===== config.mk =====
export PLATFORM = asap7
export DESIGN_NAME = dmem_arbiter
export DESIGN_NICKNAME = d
export VERILOG_FILES = /design/src/rtl/dmem_arbiter.sv
export SDC_FILE = /design/constraint.sdc
export NUM_CORES = 1
export LEC_CHECK = 0
export BUFFER_PORTS_ARGS = -buffer_cell BUFx4_ASAP7_75t_R
export CELL_PAD_IN_SITES_DETAIL_PLACEMENT = 1
export CELL_PAD_IN_SITES_GLOBAL_PLACEMENT = 2
export CORE_AREA = 0.5 0.5 17.9 12.9
export CORNER = BC
export CTS_BUF_LIST = BUFx8_ASAP7_75t_R
export CTS_CLUSTER_SIZE = 24
export DETAILED_ROUTE_END_ITERATION = 8
export DIE_AREA = 0 0 18.4 13.4
export PLACE_DENSITY_LB_ADDON = 0.1
export SYNTH_ARGS = -nofsm -noshare
export SYNTH_HDL_FRONTEND = slang
export SYNTH_SLANG_ARGS = --single-unit

===== constraint.sdc =====
# times in ps, capacitances in fF
create_clock -name clk -period 330 [get_ports clk]
set_input_delay 66 -clock clk [delete_from_list [all_inputs] [get_ports clk]]
set_output_delay 66 -clock clk [all_outputs]
set_load 10 [all_outputs]

===== src/rtl/dmem_arbiter.sv =====
// Two-port round-robin arbiter and sequencer for the single-port data memory.
// Port 0 is the CPU load/store path, port 1 is the loader/debug master.
module dmem_arbiter #(
   parameter int unsigned MEM_LAT    = 1,
   parameter logic [31:0] ADDR_LIMIT = 32'h0000_1000
) (
   input  logic             clk,
   input  logic             reset,
   input  logic [1:0]       req_valid,
   output logic [1:0]       req_ready,
   input  logic [1:0]       req_we,
   input  logic [1:0][31:0] req_addr,
   input  logic [1:0][31:0] req_wdata,
   input  logic [1:0][3:0]  req_be,
   input  logic             p1_lock,
   output logic [1:0]       rsp_valid,
   output logic [31:0]      rsp_rdata,
   output logic             rsp_err,
   output logic             mem_en,
   output logic             mem_we,
   output logic [31:0]      mem_addr,
   output logic [31:0]      mem_wdata,
   output logic [3:0]       mem_be,
   input  logic [31:0]      mem_rdata,
   output logic             busy
);

   typedef enum logic [1:0] {IDLE, WAIT, RESP} state_t;

   state_t      state_q, state_d;
   logic        last_grant_q, last_grant_d;
   logic [2:0]  lat_cnt_q, lat_cnt_d;
   logic        owner_q, owner_d;
   logic        err_q, err_d;
   logic        we_q, we_d;
   logic [31:0] rdata_q, rdata_d;
   logic        win;

   // Lock only overrides while port 1 already holds the last grant.
   always_comb begin
      win = 1'b0;
      unique case (req_valid)
         2'b01:   win = 1'b0;
         2'b10:   win = 1'b1;
         2'b11:   win = (p1_lock && last_grant_q) ? 1'b1 : ~last_grant_q;
         default: win = 1'b0;
      endcase
   end

   always_comb begin
      state_d      = state_q;
      last_grant_d = last_grant_q;
      lat_cnt_d    = lat_cnt_q;
      owner_d      = owner_q;
      err_d        = err_q;
      we_d         = we_q;
      rdata_d      = rdata_q;
      req_ready    = '0;
      rsp_valid    = '0;
      rsp_rdata    = '0;
      rsp_err      = 1'b0;
      mem_en       = 1'b0;
      mem_we       = 1'b0;
      mem_addr     = '0;
      mem_wdata    = '0;
      mem_be       = '0;

      // Outputs are held at zero for the whole time reset is asserted.
      if (reset) begin
         unique case (state_q)
            IDLE: begin
               if (|req_valid) begin
                  req_ready[win] = 1'b1;
                  owner_d        = win;
                  last_grant_d   = win;
                  we_d           = req_we[win];
                  if (req_addr[win] < ADDR_LIMIT) begin
                     mem_en    = 1'b1;
                     mem_we    = req_we[win];
                     mem_addr  = req_addr[win];
                     mem_wdata = req_wdata[win];
                     mem_be    = req_be[win];
                     lat_cnt_d = 3'd1;
                     state_d   = WAIT;
                  end else begin
                     err_d   = 1'b1;
                     state_d = RESP;
                  end
               end
            end
            WAIT: begin
               lat_cnt_d = lat_cnt_q + 3'd1;
               if (lat_cnt_q == 3'(MEM_LAT)) begin
                  rdata_d = mem_rdata;
                  state_d = RESP;
               end
            end
            RESP: begin
               rsp_valid[owner_q] = 1'b1;
               rsp_err            = err_q;
               rsp_rdata          = (we_q || err_q) ? '0 : rdata_q;
               err_d              = 1'b0;
               state_d            = IDLE;
            end
            default: state_d = IDLE;
         endcase
      end
   end

   assign busy = (state_q != IDLE);

   always_ff @(posedge clk or negedge reset) begin
      if (!reset) begin
         state_q      <= IDLE;
         last_grant_q <= 1'b1;
         lat_cnt_q    <= '0;
         owner_q      <= 1'b0;
         err_q        <= 1'b0;
         we_q         <= 1'b0;
         rdata_q      <= '0;
      end else begin
         state_q      <= state_d;
         last_grant_q <= last_grant_d;
         lat_cnt_q    <= lat_cnt_d;
         owner_q      <= owner_d;
         err_q        <= err_d;
         we_q         <= we_d;
         rdata_q      <= rdata_d;
      end
   end

endmodule


===== asap7_excerpts/config.mk =====
# Some lines of asap7/config.mk
# A value set with ?= is a default, which the design's own settings replace.
export DONT_USE_CELLS          = *x1p*_ASAP7* *xp*_ASAP7*
export DONT_USE_CELLS          += SDF* ICG*
export PLACE_DENSITY ?= 0.60
export MIN_ROUTING_LAYER       ?= M2
export MIN_CLK_ROUTING_LAYER   ?= M4
export MAX_ROUTING_LAYER       ?= M7

===== asap7_excerpts/tech.lef =====
# Some lines of asap7/lef/asap7_tech_1x_201209.lef
LAYER M2
  TYPE ROUTING ;
  DIRECTION HORIZONTAL ;
  WIDTH 0.018 ;
  PITCH 0.045 0.036 ;
END M2
LAYER M3
  TYPE ROUTING ;
  DIRECTION VERTICAL ;
  PITCH 0.036 ;
  WIDTH 0.018 ;
END M3
LAYER M4
  TYPE ROUTING ;
  DIRECTION HORIZONTAL ;
  PITCH 0.048 ;
  WIDTH 0.024 ;
END M4
LAYER M5
  TYPE ROUTING ;
  DIRECTION VERTICAL ;
  PITCH 0.048 ;
  WIDTH 0.024 ;
END M5
LAYER M6
  TYPE ROUTING ;
  DIRECTION HORIZONTAL ;
  PITCH 0.064 ;
  WIDTH 0.032 ;
END M6
LAYER M7
  TYPE ROUTING ;
  DIRECTION VERTICAL ;
  PITCH 0.064 ;
  WIDTH 0.032 ;
  TYPE ROUTING ;
  DIRECTION VERTICAL ;
END M7
# Some lines of asap7/lef/asap7sc7p5t_28_R_1x_220121a.lef
SITE asap7sc7p5t
  CLASS CORE ;
  SIZE 0.054 BY 0.270 ;
END asap7sc7p5t

===== asap7_excerpts/setRC.tcl =====
# Some lines of asap7/setRC.tcl
# kohm/um and fF/um, for estimates until the routed wires are extracted.
set_layer_rc -layer M2 -resistance 4.62311E-02 -capacitance 1.84542E-01
set_layer_rc -layer M3 -resistance 3.63251E-02 -capacitance 1.53955E-01
set_layer_rc -layer M4 -resistance 2.03083E-02 -capacitance 1.89434E-01
set_layer_rc -layer M5 -resistance 1.93005E-02 -capacitance 1.71593E-01
set_layer_rc -layer M6 -resistance 1.18619E-02 -capacitance 1.76146E-01
set_layer_rc -layer M7 -resistance 1.25311E-02 -capacitance 1.47030E-01
set_wire_rc -signal -resistance 3.23151E-02 -capacitance 1.73323E-01
set_wire_rc -clock -resistance 5.13971E-02 -capacitance 1.44549E-01

===== asap7_excerpts/cells.lib =====
/* Parts of the Liberty data used for synthesis and timing (excerpt, values as in the source). It
   holds, for a selection of cell families, the type with the most instances after synthesis (run
   1). Some cells of the worst setup path after layout (run 1) are included. Some of that path's
   arcs have their delay table, with only the index points near the path's slews and loads. Units
   and nominal conditions, the same in each file, are given once. Other cells, attributes and tables
   are omitted. */
/* asap7/lib/NLDM/asap7sc7p5t_AO_RVT_FF_nldm_211120.lib.gz */
library (asap7sc7p5t_AO_RVT_FF_nldm_211120) {
  delay_model : table_lookup;
  capacitive_load_unit (1,ff);
  leakage_power_unit : "1pW";
  time_unit : "1ps";
  voltage_unit : "1V";
  nom_temperature : 0;
  nom_voltage : 0.77;
  operating_conditions (PVT_0P77V_0C) {
    process : 1;
    temperature : 0;
    voltage : 0.77;
  }
  cell (AO21x1_ASAP7_75t_R) {
    area : 0.08748;
    leakage_power () {
      value : 82.0151;
    }
    pin (Y) {
      direction : output;
      function : "(A1 * A2) + (B)";
    }
    pin (A1) {
      direction : input;
      capacitance : 0.620008;
    }
    pin (A2) {
      direction : input;
      capacitance : 0.634173;
    }
    pin (B) {
      direction : input;
      capacitance : 0.634463;
    }
  }
}
/* asap7/lib/NLDM/asap7sc7p5t_INVBUF_RVT_FF_nldm_220122.lib.gz */
library (asap7sc7p5t_INVBUF_RVT_FF_nldm_211120) {
  lu_table_template (delay_template_7x7_x1) {
    variable_1 : input_net_transition;
    variable_2 : total_output_net_capacitance;
  }
  cell (BUFx2_ASAP7_75t_R) {
    area : 0.0729;
    leakage_power () {
      value : 86.9786;
    }
    pin (Y) {
      direction : output;
      function : "A";
    }
    pin (A) {
      direction : input;
      capacitance : 0.577042;
    }
  }
  cell (BUFx4_ASAP7_75t_R) {
    area : 0.10206;
    pin (Y) {
      direction : output;
      function : "A";
      timing () {
        related_pin : "A";
        timing_sense : positive_unate;
        timing_type : combinational;
        cell_rise (delay_template_7x7_x1) {
          index_1 ("5, 10, 20");
          index_2 ("5.76, 11.52");
          values ( \
            "20.6091, 25.1072", \
            "22.2241, 26.7628", \
            "25.2545, 29.7397" \
          );
        }
      }
    }
    pin (A) {
      direction : input;
      capacitance : 0.581966;
    }
  }
}
/* asap7/lib/NLDM/asap7sc7p5t_SIMPLE_RVT_FF_nldm_211120.lib.gz */
library (asap7sc7p5t_SIMPLE_RVT_FF_nldm_250407) {
  lu_table_template (delay_template_7x7) {
    variable_1 : input_net_transition;
    variable_2 : total_output_net_capacitance;
  }
  cell (AND2x2_ASAP7_75t_R) {
    area : 0.08748;
    cell_leakage_power : 91.3895;
    leakage_power () {
      value : 91.3895;
    }
    pin (Y) {
      direction : output;
      function : "(A * B)";
    }
    pin (A) {
      direction : input;
      capacitance : 0.565527;
    }
    pin (B) {
      direction : input;
      capacitance : 0.577011;
    }
  }
  cell (AND3x2_ASAP7_75t_R) {
    area : 0.10206;
    pin (Y) {
      direction : output;
      function : "(A * B * C)";
      timing () {
        related_pin : "B";
        timing_sense : positive_unate;
        timing_type : combinational;
        cell_rise (delay_template_7x7) {
          index_1 ("10, 20");
          index_2 ("1.44, 2.88");
          values ( \
            "21.4611, 24.3906", \
            "23.4622, 26.3911" \
          );
        }
      }
    }
    pin (A) {
      direction : input;
      capacitance : 0.654126;
    }
    pin (B) {
      direction : input;
      capacitance : 0.612335;
    }
    pin (C) {
      direction : input;
      capacitance : 0.645518;
    }
  }
  cell (NAND2x2_ASAP7_75t_R) {
    area : 0.1458;
    pin (Y) {
      direction : output;
      function : "(!A) + (!B)";
      timing () {
        related_pin : "A";
        timing_sense : negative_unate;
        timing_type : combinational;
        cell_rise (delay_template_7x7) {
          index_1 ("5, 10, 20");
          index_2 ("1.44, 2.88, 5.76, 11.52");
          values ( \
            "7.70223, 9.71987, 13.6363, 21.3366", \
            "9.34862, 11.3785, 15.3199, 23.0438", \
            "12.2252, 14.6549, 18.7669, 26.515" \
          );
        }
      }
    }
    pin (A) {
      direction : input;
      capacitance : 2.09909;
    }
    pin (B) {
      direction : input;
      capacitance : 2.22176;
    }
  }
  cell (NOR2x1_ASAP7_75t_R) {
    area : 0.08748;
    cell_leakage_power : 45.8729;
    leakage_power () {
      value : 45.8729;
    }
    pin (Y) {
      direction : output;
      function : "(!A * !B)";
    }
    pin (A) {
      direction : input;
      capacitance : 1.08944;
    }
    pin (B) {
      direction : input;
      capacitance : 1.10419;
    }
  }
  cell (OR4x2_ASAP7_75t_R) {
    area : 0.11664;
    pin (Y) {
      direction : output;
      function : "(A) + (B) + (C) + (D)";
      timing () {
        related_pin : "C";
        timing_sense : positive_unate;
        timing_type : combinational;
        cell_fall (delay_template_7x7) {
          index_1 ("10, 20");
          index_2 ("2.88, 5.76, 11.52");
          values ( \
            "35.3186, 40.5636, 49.1541", \
            "37.0467, 42.2917, 50.8846" \
          );
        }
      }
    }
    pin (A) {
      direction : input;
      capacitance : 0.656953;
    }
    pin (B) {
      direction : input;
      capacitance : 0.61397;
    }
    pin (C) {
      direction : input;
      capacitance : 0.611683;
    }
    pin (D) {
      direction : input;
      capacitance : 0.629715;
    }
  }
  cell (OR5x1_ASAP7_75t_R) {
    area : 0.11664;
    pin (Y) {
      direction : output;
      function : "(A) + (B) + (C) + (D) + (E)";
      timing () {
        related_pin : "E";
        timing_sense : positive_unate;
        timing_type : combinational;
        cell_fall (delay_template_7x7) {
          index_1 ("10, 20");
          index_2 ("0.72, 1.44, 2.88");
          values ( \
            "32.3439, 35.5111, 40.6736", \
            "33.7983, 36.968, 42.1233" \
          );
        }
      }
    }
    pin (A) {
      direction : input;
      capacitance : 0.56734;
    }
    pin (B) {
      direction : input;
      capacitance : 0.522478;
    }
    pin (C) {
      direction : input;
      capacitance : 0.520474;
    }
    pin (D) {
      direction : input;
      capacitance : 0.52088;
    }
    pin (E) {
      direction : input;
      capacitance : 0.561649;
    }
  }
}

# The excerpt's cells in the synthesized netlist (run 1)
# synth_cell_usage
lib_cell	n	area_um2
AO21x1	85	7.436
NOR2x1	67	5.861
AND2x2	55	4.811
BUFx2	49	3.572
AND3x2	48	4.899
OR5x1	4	0.467
OR4x2	2	0.233
NAND2x2	1	0.146
other types (21)	94	20.587
total	405	48.012

# Worst setup path after layout (run 1), arc by arc
# Loads are pin plus wire capacitance. Wire resistance can move a delay away from a plain table lookup.
# layout_path_start
kind	input-to-output
input_arrival_ps	66.0
# layout_path_arcs
lib_cell	arc	edge_in_out	wire_delay_in_ps	in_slew_ps	fanout	load_cap_fF	cell_delay_ps
BUFx4	A to Y	fall to fall	0.0	0.1	1	0.77	15.6
OR4x1	D to Y	fall to fall	0.1	6.7	1	0.82	26.1
OR5x1	E to Y	fall to fall	0.1	10.3	1	0.85	32.9
OR4x2	C to Y	fall to fall	0.1	11.9	2	3.06	35.9
NAND2x2	A to Y	fall to rise	0.3	16.6	4	4.41	15.6
BUFx3	A to Y	rise to rise	0.4	19.9	9	7.39	21.3
AND3x2	B to Y	rise to rise	1.7	19.5	1	0.69	21.8
BUFx4	A to Y	rise to rise	0.1	8.9	1	10.67	24.5
# layout_capture
arrival_ps	264.8
required_time_ps	264.0
slack_ps	-0.8

==> metrics, run 1 <==
run status finished, violations left; violated checks setup timing; TritonCTS clock tree done; Crit Path Class primary input to primary output; r2r setup slk 108 ps; Overflow after GRT 0; Syn Area/Cell 0.1185 um^2; Clk pin slew, worst setup/hold paths 12 ps; post-synthesis adder-cell area fraction 0%; area leader, netlist DFFASRHQNx1; DR WL/cell 2.101 um; num ports 283; sequential area share after synthesis 32.37%; CTS root buf BUFx8; Longest Clk Path Bufs 2; via count of the routed design 4,868; top post-synthesis cells by area DFFASRHQNx1, AO21x1, NOR2x1; Max Slew Vio Count 0; setup slack after layout -0.7837 ps; Die Width 18.40 um; r2r endpoint rdata_q[26]; largest net degree at the start of global routing 53; Worst Setup EP mem_wdata[17]; CTS Buf Count 5; M3 WL post-DR 712 um; CP required 264 ps; post-synthesis simple-gate area fraction 39.60%; WL M4 148 um; Via density 6.201; setup TNS -1.097 ps; Yosys reg bits 41; reg2reg start state_q[0]; Worst Hold Class primary input to async pin; row cnt 45; Total Routed Length 1.649 mm; first-pass GRT wire length 2.554 mm; DRT M2 WL 644 um; DRT Pass-1 Iters 3; Worst Path Max Fanout 9; Peak Freq 3023 MHz; R2R cell count 5; dpl cell area 77.45 um^2; Critical path origin req_addr[23]; effective utilization at floorplan 22.80%; die height 13.40 um; P&R area growth vs syn 67.51%; Synth top area share 32.37%; max-capacitance violation count 0; ANT cells 0; P_leak 55.60 nW; Worst-Margin Slew 103.7 ps; GRT Util Overall 8.074%; final net count 869; period utilization 100.2%; cell area after synthesis 48.01 um^2; Worst VDD drop 2.158 mV; Pwr Density 7222 nW/um^2; post-route ant nets 0; PortBufs 262; total chip power 580.8 uW; cells after synthesis 405; Worst Skew 1.358 ps; H-tree depth 2; core area 210.6 um^2; worst skew pair latency 36 ps; clk sinks 41; crit start category primary input; hold_buf cts 0; largest family of logic cells by synthesized area simple AND/OR/NAND/NOR gates; WP data arrival 265 ps; Syn. warnings 1; final-report setup violation count 5; Distinct cells, synth 29; post-synthesis xor/xnor area fraction 0%; worst rel slew slack 67.60%; Setup crit end kind primary output; Compound-Gate Fraction of Synth Area 17.89%; routability cong. 0.5909; Min Clock Period, post-route 330.8 ps; vias in the first global route 5,044; share of layout cells above drive strength 1 56.98%; Post-DP HPWL 1.335 mm; final hold viol count 0; RSZ-0062 raised after global routing yes; fin area 80.42 um^2; DR DRC count 0; area of the die 246.6 um^2; DRC violation total after the first TritonRoute iteration 85
-- worst max-delay path, stage by stage --
cell and delay, ps:
BUFx4 16, OR4x1 26, OR5x1 33, OR4x2 36
NAND2x2 16, BUFx3 21, AND3x2 22, BUFx4 25
-- logic make-up after synthesis --
group,after synthesis
compound gates,94
buf+inv,65
flops,41
other cells,2
simple gates,203
-- synthesized netlist by cell type (all sizes together) --
cell type,instances
AND3,52
OR3,2
NAND2,4
AND4,7
AOI211,1
OR4,8
OA211,1
BUF,54
AND5,2
INV,11
OAI22,1
AO221,1
OAI21,1
OA21,2
AO22,1
OR2,1
OR5,4
AOI21,1
TIEHI,1
AND2,55
DFFASRHQN,41
NAND3,1
TIELO,1
NOR2,67
AO21,85
-- registers in the layout (all words and copies together) (netlist names) --
name and count:
we_q 1, state_q 2, rdata_q 32, owner_q 1
last_grant_q 1, lat_cnt_q 3, err_q 1
-- cells in the final DEF, fill, tap and decap left out, types with 3 or more instances in the layout --
| cell | count |
|---|---|
| BUFx6f | 42 |
| BUFx4f | 7 |
| TIEHIx1 | 41 |
| AND3x1 | 4 |
| TIELOx1 | 20 |
| BUFx4 | 221 |
| OR5x1 | 4 |
| BUFx8 | 7 |
| NOR2x1 | 67 |
| NAND2x1 | 3 |
| AND4x1 | 6 |
| AO21x1 | 85 |
| INVx1 | 11 |
| AND2x2 | 55 |
| BUFx3 | 7 |
| DFFASRHQNx1 | 41 |
| AND3x2 | 47 |
| OR4x1 | 6 |
-- worst min-delay path by stage --
stage / from / end / slack [ps]
4_1_cts: reset / lat_cnt_q[1] / 31
2_1_floorplan: reset / last_grant_q / 40
6_report: reset / state_q[1] / 31
5_1_grt: reset / state_q[1] / 30
3_3_place_gp: err_q / err_q / 45
3_5_place_dp: err_q / err_q / 45
-- power breakdown --
| part | total [mW] | switching, mW | internal [mW] |
|---|---|---|---|
| sequential | 0.169 | 0.00425 | 0.165 |
| clock | 0.161 | 0.0648 | 0.0966 |
| combinational | 0.250 | 0.125 | 0.125 |
-- layer usage --
| layer | share of wire, % | up-vias | global-route usage [%] |
|---|---|---|---|
| M3 | 43 | 353 | 14.74 |
| M1 | - | 1867 | - |
| M4 | 9.0 | 189 | 3.172 |
| M7 | 0 | - | 0 |
| M2 | 39 | 2459 | 17.82 |
| M5 | 8.7 | 0 | 4.032 |
| M6 | 0 | 0 | 0 |
-- cell type report --
class,instances,area [um^2]
timing repair buffer,277,30.11
sequential,41,15.54
tap,90,2.624
inverter,11,0.4811
clock buffer,7,1.225
tie,61,2.668
multi-input combinational,297,27.72
fill,1367,130.2
clock inverter,1,0.05832
-- what timing repair did --
item                                    in CTS  in global routing
setup buffers                                0                  0
gates resized for setup                     28                 48
endpoints found under the hold margin        0                  0
pin swaps                                    0                  2
endpoints found under the setup margin      29                 47
-- metrics by stage --
stage          cells  hold slack [ps]  utilization (%)  worst slack (ps)
2_1_floorplan    464            40.21                -             27.86
3_5_place_dp     777            44.76            36.77            -1.823
5_1_grt          785            30.29            38.19            -5.250
6_report         785            30.99            38.19           -0.7837
3_3_place_gp     777            44.50            36.77           -0.3961
4_1_cts          785            30.52            37.58          -0.03220
Note: power is estimated with default switching activity, not from simulation.
==> run 2: changes to the inputs <==
==> constraint.sdc (replaced) <==
# times in ps, capacitances in fF
create_clock -name clk -period 364 [get_ports clk]
set_input_delay 72.8 -clock clk [delete_from_list [all_inputs] [get_ports clk]]
set_output_delay 72.8 -clock clk [all_outputs]
set_load 10 [all_outputs]
==> run 2 against run 1 <==
The flow now finishes without violations; combinational power decreased by 11%; via count down 0.18%; count of clock-buffer cells in the layout decreased by 1; first-iteration DRC count increased by 26%; sequential power fell by 8%; clock skew is 0.17 ps higher; die area did not move; global-route usage decreased by 0.22 points; power is 11% lower; cell count shrank 0.25%; critical path type unchanged; critical endpoint is now mem_wdata[27]; largest power group unchanged.
==> metrics, run 2 (synthesis results as in run 1) <==
run status finished, final reports clean; die height 13.40 um; clk sinks 41; Min Clock Period, post-route 351.2 ps; H-tree depth 2; WP data arrival 278 ps; CTS Buf Count 5; number of flip-flops in the largest register 32; Clk pin slew, worst setup/hold paths 12 ps; period utilization 96.48%; dpl cell area 77.04 um^2; first-pass GRT wire length 2.486 mm; ANT cells 0; Util after Layout 37.13%; internal power 338.0 uW; Worst Path Buf+Inv 3; crit start category primary input; CP peak stage delay 40 ps; final net count 867; Switching Power 176.8 uW; area of the die 246.6 um^2; Finished Layout Cells 783; R2R cell count 6; routability cong. 0.5884; share of layout cells above drive strength 1 56.71%; # resized after CTS 0; hold_buf cts 0; via count of the routed design 4,859; CTS root buf BUFx8; r2r setup slk 125 ps; Longest Clk Path Bufs 2; final hold viol count 0; switching portion of total power 34.33%; Peak Freq 2848 MHz; Fill cells 1,354; setup TNS 0 ps; Worst Path Max Fanout 22; reg2reg start lat_cnt_q[0]; r2r endpoint rdata_q[29]; effective utilization at floorplan 22.80%; Flop pwr share 30.2%; DP Cell Count 775; worst rel slew slack 62.22%; Worst Skew 1.528 ps; max-capacitance violation count 0; Die Width 18.40 um; DRT Pass-1 Iters 2; core area 210.6 um^2; Hold Slack 33.10 ps; fin area 78.21 um^2; CP Cell Sequence BUFx4 > OR4x1 > OR5x1 > OR4x2 > NAND2x2 > BUFx6f > AND3x2 > BUFx4; largest net degree at the start of global routing 51; most used cell along the critical path BUFx4; final-report setup violation count 0; delay-heaviest family, CP simple AND/OR/NAND/NOR gates; Worst Hold Class primary input to async pin; Via density 6.206; P_leak 51.22 nW; Setup crit end kind primary output; Pwr Density 6583 nW/um^2; RSZ-0062 raised after global routing no; most frequent cells in the layout BUFx4, AO21x1, NOR2x1; Overflow after GRT 0; DR DRC count 0; PortBufs 262; DRC violation total after the first TritonRoute iteration 107; # Post-CTS Setup Buffers 0; row cnt 45; CP max stage cell OR4x2; post-route ant nets 0; worst skew pair latency 36 ps; commonest non-fill, non-tap cell in the layout BUFx4; P&R area growth vs syn 62.89%; clock power share 26.5%; TritonCTS clock tree done; biggest registers after layout rdata_q (32), lat_cnt_q (3), state_q (2); GRT Util Overall 7.853%; Comb pwr share 43.3%; Crit Path Class primary input to primary output; DR WL/cell 2.078 um; Post-DP HPWL 1.319 mm; Largest Register rdata_q; Worst-Margin Slew 120.9 ps; vias in the first global route 4,952; Worst VDD drop 1.648 mV; num ports 283; CP required 291 ps; Total Routed Length 1.627 mm; Max Slew Vio Count 0
-- run 2: changes by cell type in the layout (fill, tap and decap cells not counted), sizes merged --
cell,previous run,this run
INV,12,13
BUF,284,281
-- run 2: final cells by class --
class                      count  area [um^2]  area share [%]
clock buffer                   6        1.050           1.342
clock inverter                 2       0.1166          0.1491
inverter                      11       0.4811          0.6152
multi-input combinational    297        27.61           35.31
sequential                    41        15.54           19.87
tap                           90        2.624           3.356
tie                           61        2.668           3.412
timing repair buffer         275        28.11           35.94
-- run 2: stage by stage --
stage               power, mW  setup WS, ps
detailed placement     0.3829         13.93
global route           0.5320         5.435
finish                 0.5148         12.83
global placement       0.3819         14.78
CTS                    0.5183         13.65
floorplan              0.2941         48.26
-- run 2: worst max path at each step --
stage,start,endpoint,cells after the start
after floorplan,req_addr[55],mem_addr[10],6
after global placement,req_addr[23],mem_wdata[30],8
after detailed placement,req_addr[23],mem_wdata[27],8
after CTS,req_addr[23],mem_wdata[27],8
after global routing,req_addr[23],mem_wdata[30],8
final,req_addr[23],mem_wdata[27],8
-- run 2: power groups by stage --
| stage | clock (mW) | sequential [mW] | combinational (mW) |
|---|---|---|---|
| final | 0.137 | 0.156 | 0.223 |
| after detailed placement | 0 | 0.159 | 0.224 |
| after global routing | 0.145 | 0.156 | 0.232 |
| after global placement | 0 | 0.159 | 0.223 |
| after CTS | 0.138 | 0.156 | 0.224 |
| after floorplan | 0 | 0.157 | 0.137 |
-- run 2: worst register-to-register path: cells and delay by family, from the launching register on --
family / cells / stage delay [ps]
buffers and inverters: 2 / 53
AOI/OAI and AO/OA: 1 / 17
and+or+nand+nor: 3 / 110
DFF: 1 / 55
-- run 2: routing by layer --
metal | global-route usage (%) | up-vias | wire, um
M1 | - | 1863 | -
M2 | 17.41 | 2463 | 638
M3 | 14.35 | 348 | 701
M4 | 3.172 | 185 | 150
M5 | 3.710 | 0 | 136
M6 | 0 | 0 | 0
M7 | 0 | - | 0
